File: config.mk
export PLATFORM = asap7
export DESIGN_NAME = sd_pkt_committer_flat
export DESIGN_NICKNAME = d
export VERILOG_FILES = /design/src/rtl/sd_pkt_committer_pkg.sv /design/src/rtl/sd_pkt_committer_if.sv /design/src/rtl/sd_pkt_committer_output.sv /design/src/rtl/sd_pkt_committer.sv /design/src/flat_wrapper.sv
export SDC_FILE = /design/constraint.sdc
export NUM_CORES = 1
export LEC_CHECK = 0
export CAP_MARGIN = 40
export CORE_ASPECT_RATIO = 1.25
export CORE_MARGIN = 1.5
export CORE_UTILIZATION = 44
export CORNER = TC
export DETAILED_ROUTE_END_ITERATION = 6
export DONT_BUFFER_PORTS = 1
export SYNTH_ARGS = -nofsm -noshare
export SYNTH_HDL_FRONTEND = slang
export SYNTH_HIERARCHICAL = 1
export SYNTH_MINIMUM_KEEP_SIZE = 0
export SYNTH_SLANG_ARGS = --single-unit
File: constraint.sdc
# times in ps, capacitances in fF
create_clock -name clk -period 405 [get_ports clk]
set_clock_uncertainty 20 [all_clocks]
set_input_delay 81 -clock clk [delete_from_list [all_inputs] [get_ports clk]]
set_output_delay 81 -clock clk [all_outputs]
set_load 10 [all_outputs]
File: src/rtl/sd_pkt_committer_pkg.sv
// Shared types and helpers for the packet committer: verdict encoding,
// drop counter width and small combinational helpers.
package sd_pkt_committer_pkg;

  typedef enum logic [1:0] {
    V_COMMIT,
    V_ABORT,
    V_ABORT_DROP
  } verdict_t;

  localparam int unsigned DROP_W = 16;

  // Verdict for a packet whose eop word arrives inside the legal length window.
  function automatic verdict_t eop_verdict(input logic err, input logic runt);
    return (err || runt) ? V_ABORT : V_COMMIT;
  endfunction

  function automatic logic [DROP_W-1:0] sat_inc(input logic [DROP_W-1:0] v);
    return (v == '1) ? v : v + 1'b1;
  endfunction

endpackage

File: src/rtl/sd_pkt_committer_if.sv
// Upstream word stream plus downstream commit-FIFO write side of the committer.
// The master modport is the committer's view; slave is its environment's.
interface sd_pkt_committer_if #(
  parameter int width = 8
);
  logic             c_srdy;
  logic             c_drdy;
  logic [width-1:0] c_data;
  logic             c_eop;
  logic             c_err;
  logic             p_srdy;
  logic             p_drdy;
  logic [width-1:0] p_data;
  logic             p_commit;
  logic             p_abort;

  modport master (
    input  c_srdy, c_data, c_eop, c_err, p_drdy,
    output c_drdy, p_srdy, p_data, p_commit, p_abort
  );

  modport slave (
    output c_srdy, c_data, c_eop, c_err, p_drdy,
    input  c_drdy, p_srdy, p_data, p_commit, p_abort
  );
endinterface

File: src/rtl/sd_pkt_committer_output.sv
// One-entry srdy/drdy output register: accepts a new word whenever it is
// empty or its current word is being taken downstream in the same cycle.
module sd_pkt_committer_output #(
  parameter int width = 8
) (
  input  logic             clk,
  input  logic             reset,
  input  logic             ic_srdy,
  output logic             ic_drdy,
  input  logic [width-1:0] ic_data,
  output logic             p_srdy,
  input  logic             p_drdy,
  output logic [width-1:0] p_data
);

  assign ic_drdy = p_drdy | ~p_srdy;

  always_ff @(posedge clk) begin
    if (reset) begin
      p_srdy <= 1'b0;
    end else if (ic_srdy && ic_drdy) begin
      p_srdy <= 1'b1;
    end else if (p_drdy) begin
      p_srdy <= 1'b0;
    end
  end

  always_ff @(posedge clk) begin
    if (ic_srdy && ic_drdy) begin
      p_data <= ic_data;
    end
  end

endmodule

File: src/rtl/sd_pkt_committer.sv
// Frames a word stream into a commit-capable FIFO: forwards words, then ends
// each packet with a single commit or abort pulse once the output is drained.
module sd_pkt_committer
  import sd_pkt_committer_pkg::*;
#(
  parameter int width   = 8,
  parameter int min_len = 4,
  parameter int max_len = 1518,
  parameter int lsz     = $clog2(max_len + 1)
) (
  input  logic              clk,
  input  logic              reset,
  sd_pkt_committer_if.master bus,
  output logic [DROP_W-1:0] drop_count
);

  typedef enum logic [1:0] {
    PKT,
    DRAIN,
    DROP
  } state_t;

  localparam logic [lsz-1:0] MIN_LEN = lsz'(min_len);
  localparam logic [lsz-1:0] MAX_LEN = lsz'(max_len);

  state_t         state;
  verdict_t       verdict;
  logic [lsz-1:0] len;
  logic [lsz-1:0] len_next;
  logic           commit_q;
  logic           abort_q;
  logic           out_srdy;
  logic           out_drdy;
  logic           accept;
  logic           out_empty_next;

  assign len_next       = len + 1'b1;
  assign accept         = bus.c_srdy & bus.c_drdy;
  assign out_srdy       = (state == PKT) & bus.c_srdy;
  // Nothing is loaded during DRAIN, so the register is empty next cycle
  // whenever it is empty now or its word is being taken now.
  assign out_empty_next = ~bus.p_srdy | bus.p_drdy;
  assign bus.p_commit   = commit_q;
  assign bus.p_abort    = abort_q;

  always_comb begin
    bus.c_drdy = 1'b0;
    case (state)
      PKT:     bus.c_drdy = out_drdy;
      DROP:    bus.c_drdy = 1'b1;
      default: bus.c_drdy = 1'b0;
    endcase
    if (reset) begin
      bus.c_drdy = 1'b0;
    end
  end

  sd_pkt_committer_output #(
    .width(width)
  ) u_output (
    .clk    (clk),
    .reset  (reset),
    .ic_srdy(out_srdy),
    .ic_drdy(out_drdy),
    .ic_data(bus.c_data),
    .p_srdy (bus.p_srdy),
    .p_drdy (bus.p_drdy),
    .p_data (bus.p_data)
  );

  // The pulse is registered one cycle ahead of the empty output register;
  // DRAIN is held through the pulse cycle so c_drdy stays low there too.
  always_ff @(posedge clk) begin
    if (reset) begin
      state      <= PKT;
      verdict    <= V_COMMIT;
      len        <= '0;
      commit_q   <= 1'b0;
      abort_q    <= 1'b0;
      drop_count <= '0;
    end else begin
      commit_q <= 1'b0;
      abort_q  <= 1'b0;
      case (state)
        PKT: begin
          if (accept) begin
            len <= len_next;
            if (bus.c_eop) begin
              verdict <= eop_verdict(bus.c_err, len_next < MIN_LEN);
              state   <= DRAIN;
            end else if (len_next == MAX_LEN) begin
              verdict <= V_ABORT_DROP;
              state   <= DRAIN;
            end
          end
        end
        DRAIN: begin
          if (commit_q || abort_q) begin
            len   <= '0;
            state <= (verdict == V_ABORT_DROP) ? DROP : PKT;
          end else if (out_empty_next) begin
            if (verdict == V_COMMIT) begin
              commit_q <= 1'b1;
            end else begin
              abort_q    <= 1'b1;
              drop_count <= sat_inc(drop_count);
            end
          end
        end
        DROP: begin
          if (accept && bus.c_eop) begin
            len   <= '0;
            state <= PKT;
          end
        end
        default: begin
          len   <= '0;
          state <= PKT;
        end
      endcase
    end
  end

endmodule

File: src/flat_wrapper.sv
// flat-port wrapper written by rule: the top's interface ports become plain ports
module sd_pkt_committer_flat import sd_pkt_committer_pkg::*;
#(
  parameter int width   = 8,
  parameter int min_len = 4,
  parameter int max_len = 1518,
  parameter int lsz     = $clog2(max_len + 1)
)
  (clk, reset, drop_count, bus_c_srdy, bus_c_data, bus_c_eop, bus_c_err, bus_p_drdy, bus_c_drdy, bus_p_srdy, bus_p_data, bus_p_commit, bus_p_abort);
  sd_pkt_committer_if #(.width(width)) bus_i ();
  input  logic clk;
  input  logic reset;
  output logic [DROP_W-1:0] drop_count;
  input wire logic [$bits(bus_i.c_srdy)-1:0] bus_c_srdy;
  input wire logic [$bits(bus_i.c_data)-1:0] bus_c_data;
  input wire logic [$bits(bus_i.c_eop)-1:0] bus_c_eop;
  input wire logic [$bits(bus_i.c_err)-1:0] bus_c_err;
  input wire logic [$bits(bus_i.p_drdy)-1:0] bus_p_drdy;
  output wire logic [$bits(bus_i.c_drdy)-1:0] bus_c_drdy;
  output wire logic [$bits(bus_i.p_srdy)-1:0] bus_p_srdy;
  output wire logic [$bits(bus_i.p_data)-1:0] bus_p_data;
  output wire logic [$bits(bus_i.p_commit)-1:0] bus_p_commit;
  output wire logic [$bits(bus_i.p_abort)-1:0] bus_p_abort;
  assign bus_i.c_srdy = bus_c_srdy;
  assign bus_i.c_data = bus_c_data;
  assign bus_i.c_eop = bus_c_eop;
  assign bus_i.c_err = bus_c_err;
  assign bus_i.p_drdy = bus_p_drdy;
  assign bus_c_drdy = bus_i.c_drdy;
  assign bus_p_srdy = bus_i.p_srdy;
  assign bus_p_data = bus_i.p_data;
  assign bus_p_commit = bus_i.p_commit;
  assign bus_p_abort = bus_i.p_abort;
  sd_pkt_committer #(.width(width), .min_len(min_len), .max_len(max_len), .lsz(lsz)) u_core (.clk(clk), .reset(reset), .bus(bus_i), .drop_count(drop_count));
endmodule
==> flow_summary.toml, run 1 <==
[sta]
timing_hold_violations_final = 0
setup_repair_after_global_routing_missed_its_margin = "false"
final_worst_path_cycle_share_pct = 89.2
worst_slew_pin_slew_ps = 120
final.hold.worst_slack_ps = 6.40
timing.max_slew.rel_slack_pct = 62.6
finalMaxSlewViolations = 0
timing.setup.tns_ps = 0
final_count_of_negative_setup_slack_endpoints = 0
max_clock_freq_mhz = 2770
timing.final.crit_period_ps = 361
finalWorstSetupSlack_ps = 43.8

[grt]
grt_remaining_overflow = 0
grt_use_total_pct = 5.47
number_of_global_route_vias_before_repair = 2067
grt_first_pass_wirelength_um = 964
largest_net_degree_at_the_start_of_global_routing = 21

[placement]
worst_slack_at_placement_ps = 54.9
dp_hpwl_um = 449
io_buffer_count = 0
gpl.final_weighted_congestion = 0.515

[pwr]
vdd_ir_drop_max_mv = 2.36
power_density_mw_per_mm2 = 7610
power.static_leakage_uw = 0.0308
total_power_uw = 266

[clock_network]
cts_tree = "built"
ctsHtreeMaxLevel = 2
ctsHoldBuffers = 1
number_of_setup_buffers_added_after_cts = 0
cts_made_buffers = 5
cts-root-buf = "BUFx2"
cts.clk_slew.worst_paths_ps = 40
insertion_delay_ps = 55
cts.path.max_buffers = 2
cts_repair_resize_count = 0
cts.sinks = 42

[drt]
detail_route.wl_per_cell_um = 1.85
drt_drc_violations_left = 0
drt_pre_antenna_iters = 4
drtIter0Drc = 66
avgViaCountPerCell = 6.78
drtAntennaViolNets = 0
drt_wl_total_um = 619
route.vias.total = 2266

[die]
placementRows = 35
design.die.area_um2 = 136
fp.dieH_um = 12.7
core_region_area_um2 = 72.5
initial_utilization_pct = 45.3
floorplan.die.width_um = 10.7
io-pin-count = 42

[worst_hold_path]
hp-start = "reset"
hold_path.class = "primary input to flop"

[yosys]
avgSynthCellArea_um2 = 0.123
sequential_share_of_the_synthesized_area_pct = 37.3
synth.distinct_cells = 30
synth_async_sr_flop_share_pct = 0
postSynthCellCount = 266
synth_top_cells_by_count = "51 x INVx1, 42 x DFFHQNx1, 15 x OA211x2"
ys.flop_type = "DFFHQNx1"
yosysWarningCount = 34
yosysTopAreaCellShare_pct = 37.3
synth_most_common_cell = "INVx1"
synth_seq_cells = 42
post-synth-top-area-cell = "DFFHQNx1"
syn-cell-area_um2 = 32.8
synth.top_cells.by_area = "DFFHQNx1 37%, INVx1 6.8%, OA211x2 5.3%"
synth_nets = 280

[final_layout]
count_of_antenna_diodes_in_the_layout = 0
post_route_cells_drive_above_1_share_pct = 25.0
synth_to_final_area_change_pct = 6.21
final_core_utilization_pct = 48.1
num-nets-final = 277
fillCellCount = 382

[outcome]
run_status = "finished, final reports clean"

[setup_path]
critPathKind = "flop to flop"
regToRegStartpoint = "u_core/u_output/p_srdy"
critical_path_arrival_ps = 380
cpMaxStageDelayCell = "DFFHQNx1"
worst_setup_path_end_kind = "flop"
cp-startpoint = "u_core/u_output/p_srdy"
worstPathRequired_ps = 424
cpMostUsedCell = "OA211x2"
slowest_delay_ps = 88
critical_path.cell_chain = "OR2x2, OA211x2, OA211x2, OA21x2, AO21x1, AOI21x1"
timing.critical_path.from_type = "flop"
cp_max_fo = 11

[job]
cap_violations = 0
-- cell type report --
| type | instances | area, um^2 | area share [%] |
|---|---|---|---|
| inverter | 51 | 2.23 | 6.39 |
| timing repair buffer | 8 | 0.685 | 1.96 |
| sequential | 42 | 12.2 | 35.1 |
| clock buffer | 8 | 1.12 | 3.22 |
| tap | 70 | 2.04 | 5.85 |
| multi-input combinational | 155 | 16.6 | 47.5 |
-- metrics by stage --
stage / instance area (um^2) / instances
5_1_grt: 34.9 / 334
2_1_floorplan: 32.8 / 266
3_5_place_dp: 33.7 / 325
6_report: 34.9 / 334
4_1_cts: 34.9 / 334
3_3_place_gp: 33.7 / 325
-- layer usage --
layer / vias to the layer above / global-route usage (%) / routed length (um)
M4: 30 / 1.91 / 47
M7: - / 0 / 0
M5: 0 / 2.06 / 31
M6: 0 / 0 / 0
M2: 1219 / 11.2 / 227
M3: 114 / 11.5 / 312
M1: 903 / - / -
-- logic make-up after synthesis --
group,Yosys count,share of synthesized area (%)
buf+inv,69,12.3
flops,42,37.3
xor+xnor,7,3.42
compound gates,64,22.0
simple gates,84,25.0
-- critical path: cells and delay by family (launching register included) --
kind            cells  cell delay, ps
simple gates        1              37
flops               1              88
compound gates      5             195
-- registers in the layout, summed over array words and instances (netlist names) --
signal / cells
u_core/drop_count: 16
u_core/len: 11
u_core/u_output/p_data: 8
u_core/state: 2
u_core/verdict: 2
u_core/bus.p_abort: 1
u_core/bus.p_commit: 1
u_core/u_output/p_srdy: 1
-- final timing paths --
path,endpoint,slack [ps],cells past startpoint
worst max-delay path,u_core/len[2],44,6
worst max register to register,u_core/len[2],44,6
worst min-delay path,u_core/drop_count[14],6,2
worst min register to register,u_core/drop_count[4],49,2
-- report_power, final --
| part | switching, uW | internal (uW) |
|---|---|---|
| Combinational | 29.5 | 11.1 |
| Sequential | 3.13 | 128 |
| Clock | 41.6 | 51.8 |
| Total | 74.2 | 191 |
-- cell usage in the layout (no fill, tap or decap) --
| cell | synthesis | final |
|---|---|---|
| AND5x1 | 4 | 4 |
| DFFHQNx1 | 42 | 42 |
| OAI21x1 | 6 | 6 |
| AO21x1 | 11 | 11 |
| OR2x2 | 4 | 4 |
| NOR3x1 | 3 | 3 |
| OR4x1 | 5 | 5 |
| NOR2x1 | 5 | 5 |
| XOR2x2 | 1 | 1 |
| OA21x2 | 6 | 6 |
| NAND2x1 | 13 | 13 |
| BUFx4f | 0 | 1 |
| AO221x1 | 2 | 2 |
| AO21x2 | 9 | 9 |
| BUFx10 | 0 | 1 |
| OA211x2 | 15 | 15 |
| XNOR2x2 | 6 | 6 |
| BUFx2 | 8 | 6 |
| AND2x2 | 7 | 7 |
| INVx1 | 51 | 51 |
| NAND3x1 | 1 | 1 |
| AOI211x1 | 2 | 2 |
| AND4x1 | 10 | 10 |
| BUFx24 | 0 | 1 |
| AND3x2 | 1 | 1 |
| OR3x1 | 11 | 11 |
| BUFx3 | 4 | 7 |
| AO22x1 | 1 | 1 |
| OA31x2 | 1 | 1 |
| AOI21x1 | 11 | 11 |
| OR5x1 | 8 | 8 |
| AND3x1 | 12 | 12 |
Power figures use the tool's default switching activity.
==> run 2: changes to the inputs <==
--- a/config.mk
+++ b/config.mk
@@ -5,6 +5,7 @@
 export SDC_FILE = /design/constraint.sdc
 export NUM_CORES = 1
 export LEC_CHECK = 0
+export ABC_AREA = 1
 export CAP_MARGIN = 40
 export CORE_ASPECT_RATIO = 1.25
 export CORE_MARGIN = 1.5
==> run 2 against run 1 <==
  * Combinational power grew 23%
  * Synthesized cell count grew 22%
  * Final cell count grew 27%
  * Via count grew 5.4%
  * Critical path depth grew 6
  * Die area grew 13%
  * Critical endpoint is now u_core/len[7]
  * Largest power group unchanged
==> flow_summary.toml, run 2 <==
[outcome]
run_status = "finished, final reports clean"

[final_layout]
num-nets-final = 361
final_core_utilization_pct = 49.5
largest_registers_ranked_by_flip_flop_count = "u_core/drop_count x16, u_core/len x11, u_core/u_output/p_data x8"
largest_register_ff_count = 16
largest_register = "u_core/drop_count"
multiInputGateArea_um2 = 22.3
post_route_cells_drive_above_1_share_pct = 24.2
fillCellCount = 501
count_of_antenna_diodes_in_the_layout = 0
mostFrequentLayoutCells = "61 x INVx1, 42 x DFFHQNx1, 41 x NAND2x1, 34 x NOR2x1, 28 x OAI21x1"
layout_commonest_cell = "INVx1"
synth_to_final_area_change_pct = 9.87
regArea_um2 = 12.2

[yosys]
sequential_share_of_the_synthesized_area_pct = 31.6
yosysTopAreaCellShare_pct = 31.6
synth_async_sr_flop_share_pct = 0
synth_nets = 339
ys.flop_type = "DFFHQNx1"
post-synth-top-area-cell = "DFFHQNx1"
synth_seq_cells = 42
synth_top_cells_by_count = "61 x INVx1, 42 x DFFHQNx1, 41 x NAND2x1"
synth.top_cells.by_area = "DFFHQNx1 32%, NAND2x1 9.3%, OAI21x1 8.4%"
postSynthCellCount = 325
yosysWarningCount = 34
avgSynthCellArea_um2 = 0.119
syn-cell-area_um2 = 38.7
synth.distinct_cells = 31
synth_most_common_cell = "INVx1"

[setup_path]
critPathKind = "flop to flop"
worst_setup_path_end_kind = "flop"
regToRegStartpoint = "u_core/u_output/p_srdy"
worstPathRequired_ps = 425
r2r_setup_slack_ps = 44
reg2regPathDepth = 12
critical_path_arrival_ps = 381
cp-startpoint = "u_core/u_output/p_srdy"
rr_endpoint = "u_core/len[7]"
cp_max_fo = 15
timing.critical_path.from_type = "flop"

[pwr]
total_power_uw = 240
vdd_ir_drop_max_mv = 1.51
power_density_mw_per_mm2 = 5640
power.static_leakage_uw = 0.0368

[drt]
avgViaCountPerCell = 5.65
route.vias.total = 2389
drtAntennaViolNets = 0
drtIter0Drc = 29
drt_wl_total_um = 655
detail_route.wl_per_cell_um = 1.55
drt_pre_antenna_iters = 2
drt_drc_violations_left = 0

[grt]
largest_net_degree_at_the_start_of_global_routing = 17
grt_use_total_pct = 5.47
grt_first_pass_wirelength_um = 1080
grt_remaining_overflow = 0
number_of_global_route_vias_before_repair = 2373

[worst_hold_path]
holdPathStages = 2
hold_path_end = "u_core/drop_count[1]"
hp-start = "reset"
hold_path.class = "primary input to flop"

[die]
floorplan.die.width_um = 11.4
core_region_area_um2 = 85.9
fp.dieH_um = 13.5
design.die.area_um2 = 154
io-pin-count = 42
placementRows = 38
initial_utilization_pct = 45.1

[clock_network]
cts-root-buf = "BUFx2"
cts.path.max_buffers = 2
cts_tree = "built"
cts.sinks = 42
ctsHtreeMaxLevel = 2
cts.clk_slew.worst_paths_ps = 40
insertion_delay_ps = 56
cts_made_buffers = 5

[sta]
setup_repair_after_global_routing_missed_its_margin = "false"
timing.max_slew.rel_slack_pct = 50.8
timing.setup.tns_ps = 0
max_clock_freq_mhz = 2770
worst_slew_pin_slew_ps = 157
final_worst_path_cycle_share_pct = 89.2
finalWorstSetupSlack_ps = 43.9
finalMaxSlewViolations = 0
final_count_of_negative_setup_slack_endpoints = 0
timing_hold_violations_final = 0
timing.final.crit_period_ps = 361

[placement]
io_buffer_count = 0
dp_hpwl_um = 501
gpl.final_weighted_congestion = 0.494
worst_slack_at_placement_ps = 48.0

[job]
cap_violations = 0
run 2: layer usage:
| layer | wire [um] | track usage [%] |
|---|---|---|
| M3 | 315 | 11.0 |
| M5 | 31 | 2.01 |
| M6 | 0 | 0 |
| M7 | 0 | 0 |
| M2 | 260 | 11.7 |
| M4 | 48 | 1.96 |
run 2: final cells by class:
type / instances / share of cell area, %
inverters: 73 / 8.06
repair buffers: 21 / 4.15
multi-input cells: 204 / 52.5
well taps: 76 / 5.21
flip-flops and latches: 42 / 28.8
clock buffers: 6 / 1.13
clock inverters: 1 / 0.171
run 2: report_power, final:
part / internal, uW / total [uW] / switching (uW)
Combinational: 12.5 / 49.8 / 37.3
Sequential: 128 / 131 / 2.92
Clock: 18.1 / 58.8 / 40.6
Total: 159 / 240 / 80.9
run 2: metrics by stage:
step / instances / instance area [um^2] / hold WS [ps]
floorplan: 325 / 38.7 / 31.4
global placement: 407 / 41.3 / 33.1
detailed placement: 407 / 41.3 / 33.6
CTS: 423 / 42.5 / 2.90
global route: 423 / 42.5 / 0.185
finish: 423 / 42.5 / 4.74
run 2: worst max-delay path by stage:
stage                endpoint  depth (start not counted)  slack, ps
3_5_place_dp    u_core/len[3]                         12         48
3_3_place_gp    u_core/len[3]                         12         52
5_1_grt         u_core/len[7]                         12         31
4_1_cts         u_core/len[7]                         12         45
6_report        u_core/len[7]                         12         44
2_1_floorplan  u_core/len[10]                         13         52
run 2: cell families (layout without fill, tap and decap cells):
group / Yosys count / count (layout) / share of synthesized area (%)
AO/OA/AOI/OAI: 67 / 67 / 19.6
XOR/XNOR: 12 / 12 / 4.97
buffers and inverters: 79 / 101 / 10.7
flip-flops: 42 / 42 / 31.6
AND/OR/NAND/NOR: 125 / 125 / 33.1
run 2: worst max-delay path, cell delays in order (launching register included):
cell and delay, ps:
DFFHQNx1 73, NOR2x2 23, INVx4 10, INVx1 9
NAND2x1 14, AND3x4 35, NAND2x2 15, NAND2x1 13
INVx1 12, OR3x1 39, BUFx6f 31, OR3x1 33
AOI21x1 13
run 2: what timing repair did:
action | 4_1_cts | 5_1_grt
setup buffers | 0 | 0
resized for setup | 0 | 0
hold buffers | 9 | 0
hold endpoints to repair | 24 | 0
==> run 3: changes to the inputs <==
--- a/config.mk
+++ b/config.mk
@@ -11,8 +11,10 @@
 export CORE_MARGIN = 1.5
 export CORE_UTILIZATION = 44
 export CORNER = TC
+export CTS_BUF_LIST = BUFx8_ASAP7_75t_R
 export DETAILED_ROUTE_END_ITERATION = 6
 export DONT_BUFFER_PORTS = 1
+export SLEW_MARGIN = 30
 export SYNTH_ARGS = -nofsm -noshare
 export SYNTH_HDL_FRONTEND = slang
 export SYNTH_HIERARCHICAL = 1
==> constraint.sdc (replaced) <==
# times in ps, capacitances in fF
create_clock -name clk -period 405 [get_ports clk]
set_clock_uncertainty 20 [all_clocks]
set_input_delay 60.75 -clock clk [delete_from_list [all_inputs] [get_ports clk]]
set_output_delay 60.75 -clock clk [all_outputs]
set_load 10 [all_outputs]
==> run 3 against run 2 <==
  * Critical path depth unchanged
  * Global-route usage about the same
  * Hold slack worse by 3.0 ps
  * Routed wire length down 1.2%
  * Sequential power about the same
  * Via count up 2.0%
  * Final cell count up 0.71%
  * Register-to-register slack worse by 6 ps
  * First-iteration DRC count up 28%
  * Count of clock-buffer cells in the layout unchanged
  * Non-clock buffer count up 2
  * Die area unchanged
  * Critical path type unchanged
  * Highest routed layer unchanged
==> flow_summary.toml, run 3 (same netlist as run 2, synthesis figures left out) <==
[clock_network]
ctsHtreeMaxLevel = 2
cts_tree = "built"
cts_repair_resize_count = 0
cts.path.max_buffers = 2
insertion_delay_ps = 48
cts.sinks = 42
number_of_setup_buffers_added_after_cts = 0
cts-root-buf = "BUFx8"
cts.clk_slew.worst_paths_ps = 16
cts_made_buffers = 5

[placement]
placed_cells = 408
post_dp_cell_area_um2 = 41.3
dp_hpwl_um = 505
io_buffer_count = 0
gpl.final_weighted_congestion = 0.488
worst_slack_at_placement_ps = 41.8

[outcome]
run_status = "finished, final reports clean"

[die]
design.die.area_um2 = 154
io-pin-count = 42
fp.dieH_um = 13.5
core_region_area_um2 = 85.9
placementRows = 38
floorplan.die.width_um = 11.4
initial_utilization_pct = 45.1

[grt]
largest_net_degree_at_the_start_of_global_routing = 17
grt_remaining_overflow = 0
grt_use_total_pct = 5.48
grt_first_pass_wirelength_um = 1070
number_of_global_route_vias_before_repair = 2403

[pwr]
cell_internal_pwr_uw = 194
comb_power_share_pct = 18.1
power.share.sequential_pct = 48.2
switching_share_of_power_pct = 29.7
power.static_leakage_uw = 0.0379
power.switching_uw = 81.9
power.clock.fraction_pct = 33.7
vdd_ir_drop_max_mv = 1.82
power_density_mw_per_mm2 = 6380

[drt]
drt_pre_antenna_iters = 4
drt_wl_total_um = 647
drtIter0Drc = 37
m3WireLength_um = 320
m2Wirelength_um = 242
detail_route.wl_per_cell_um = 1.52
m4_wirelength_um = 48
drtAntennaViolNets = 0
avgViaCountPerCell = 5.72
drt_drc_violations_left = 0
route.vias.total = 2437

[sta]
timing.final.crit_period_ps = 367
finalMaxSlewViolations = 0
max_clock_freq_mhz = 2720
worst_slew_pin_slew_ps = 163
timing_hold_violations_final = 0
timing.setup.tns_ps = 0
final_worst_path_cycle_share_pct = 90.7
setup_repair_after_global_routing_missed_its_margin = "false"
finalWorstSetupSlack_ps = 37.7
final_count_of_negative_setup_slack_endpoints = 0
timing.max_slew.rel_slack_pct = 49.2
final.hold.worst_slack_ps = 1.73

[setup_path]
r2r_setup_slack_ps = 38
worst_setup_path_end_kind = "flop"
regToRegStartpoint = "u_core/u_output/p_srdy"
cp_max_fo = 15
cpMaxStageDelayCell = "DFFHQNx1"
critical_path_arrival_ps = 380
critPathKind = "flop to flop"
critical_path.cell_chain = "NOR2x2, INVx4, INVx1, NAND2x1, AND3x4, NAND2x2, NAND2x1, INVx1, OR3x1, BUFx3, OR3x1, AOI21x1"
rr_endpoint = "u_core/len[1]"
worstPathRequired_ps = 418
reg2regPathDepth = 12
slowest_delay_ps = 68
timing.critical_path.from_type = "flop"

[final_layout]
count_of_antenna_diodes_in_the_layout = 0
mostFrequentLayoutCells = "62 x INVx1, 42 x DFFHQNx1, 41 x NAND2x1, 34 x NOR2x1, 28 x OAI21x1"
post_route_cells_drive_above_1_share_pct = 24.6
largest_registers_ranked_by_flip_flop_count = "u_core/drop_count x16, u_core/len x11, u_core/u_output/p_data x8"
layoutNonFillerInstCount = 426
largest_register_ff_count = 16
layout_commonest_cell = "INVx1"
finish.instance_area_um2 = 43.2
num-nets-final = 363
largest_register = "u_core/drop_count"
synth_to_final_area_change_pct = 11.7

[worst_hold_path]
holdPathStages = 3
hold_path_end = "u_core/u_output/p_srdy"
hold_path.class = "primary input to flop"
hp-start = "bus_p_drdy"

[job]
cap_violations = 0
## run 3: cell count changes in the layout (fill, tap and decap cells not counted), sizes merged
cell	previous run	this run
BUF	27	29
INV	74	75
## run 3: power groups by stage
stage	Combinational, uW	Clock, uW	Sequential, uW
after floorplan	45.7	0	137
after global placement	47.2	0	137
after detailed placement	47.4	0	137
after CTS	50.6	95.1	133
after global routing	52.2	98.9	133
final	49.9	93.0	133
## run 3: layout make-up
type / instances / area (um^2)
clock buffer: 6 / 1.05
clock inverter: 2 / 0.102
fill: 536 / 42.6
inverter: 73 / 3.43
multi-input combinational: 204 / 22.3
sequential: 42 / 12.2
tap: 76 / 2.22
timing repair buffer: 23 / 1.87
## run 3: worst max path at each step
stage	cells past startpoint	endpoint	slack (ps)	start
2_1_floorplan	13	u_core/len[10]	56	u_core/u_output/p_srdy
3_3_place_gp	12	u_core/len[3]	47	u_core/u_output/p_srdy
3_5_place_dp	12	u_core/len[3]	42	u_core/u_output/p_srdy
4_1_cts	12	u_core/len[1]	41	u_core/u_output/p_srdy
5_1_grt	12	u_core/len[1]	30	u_core/u_output/p_srdy
6_report	12	u_core/len[1]	38	u_core/u_output/p_srdy
## run 3: worst max-delay path: cells and delay by family, from the launching register on
kind / cells / cell delay, ps
buf+inv: 4 / 69
simple gates: 7 / 175
compound gates: 1 / 13
flops: 1 / 68
## run 3: timing repair
action / 4_1_cts / 5_1_grt
hold endpoints to repair: 24 / 0
hold buffers: 10 / 0
setup endpoints to repair: 0 / 0
## run 3: layer usage
layer / GRT usage (%) / vias to the layer above / share of wire (%)
M1: - / 1043 / -
M2: 11.1 / 1289 / 37
M3: 11.4 / 77 / 49
M4: 1.98 / 28 / 7.4
M5: 2.20 / 0 / 5.4
M6: 0 / 0 / 0
M7: 0 / - / 0
## run 3: metrics by stage
step                      total power [uW]  util [%]
final                                  276      50.3
after global routing                   284      50.3
after CTS                              279      50.3
after detailed placement               184      48.1
after global placement                 184      48.1
after floorplan                        182         -
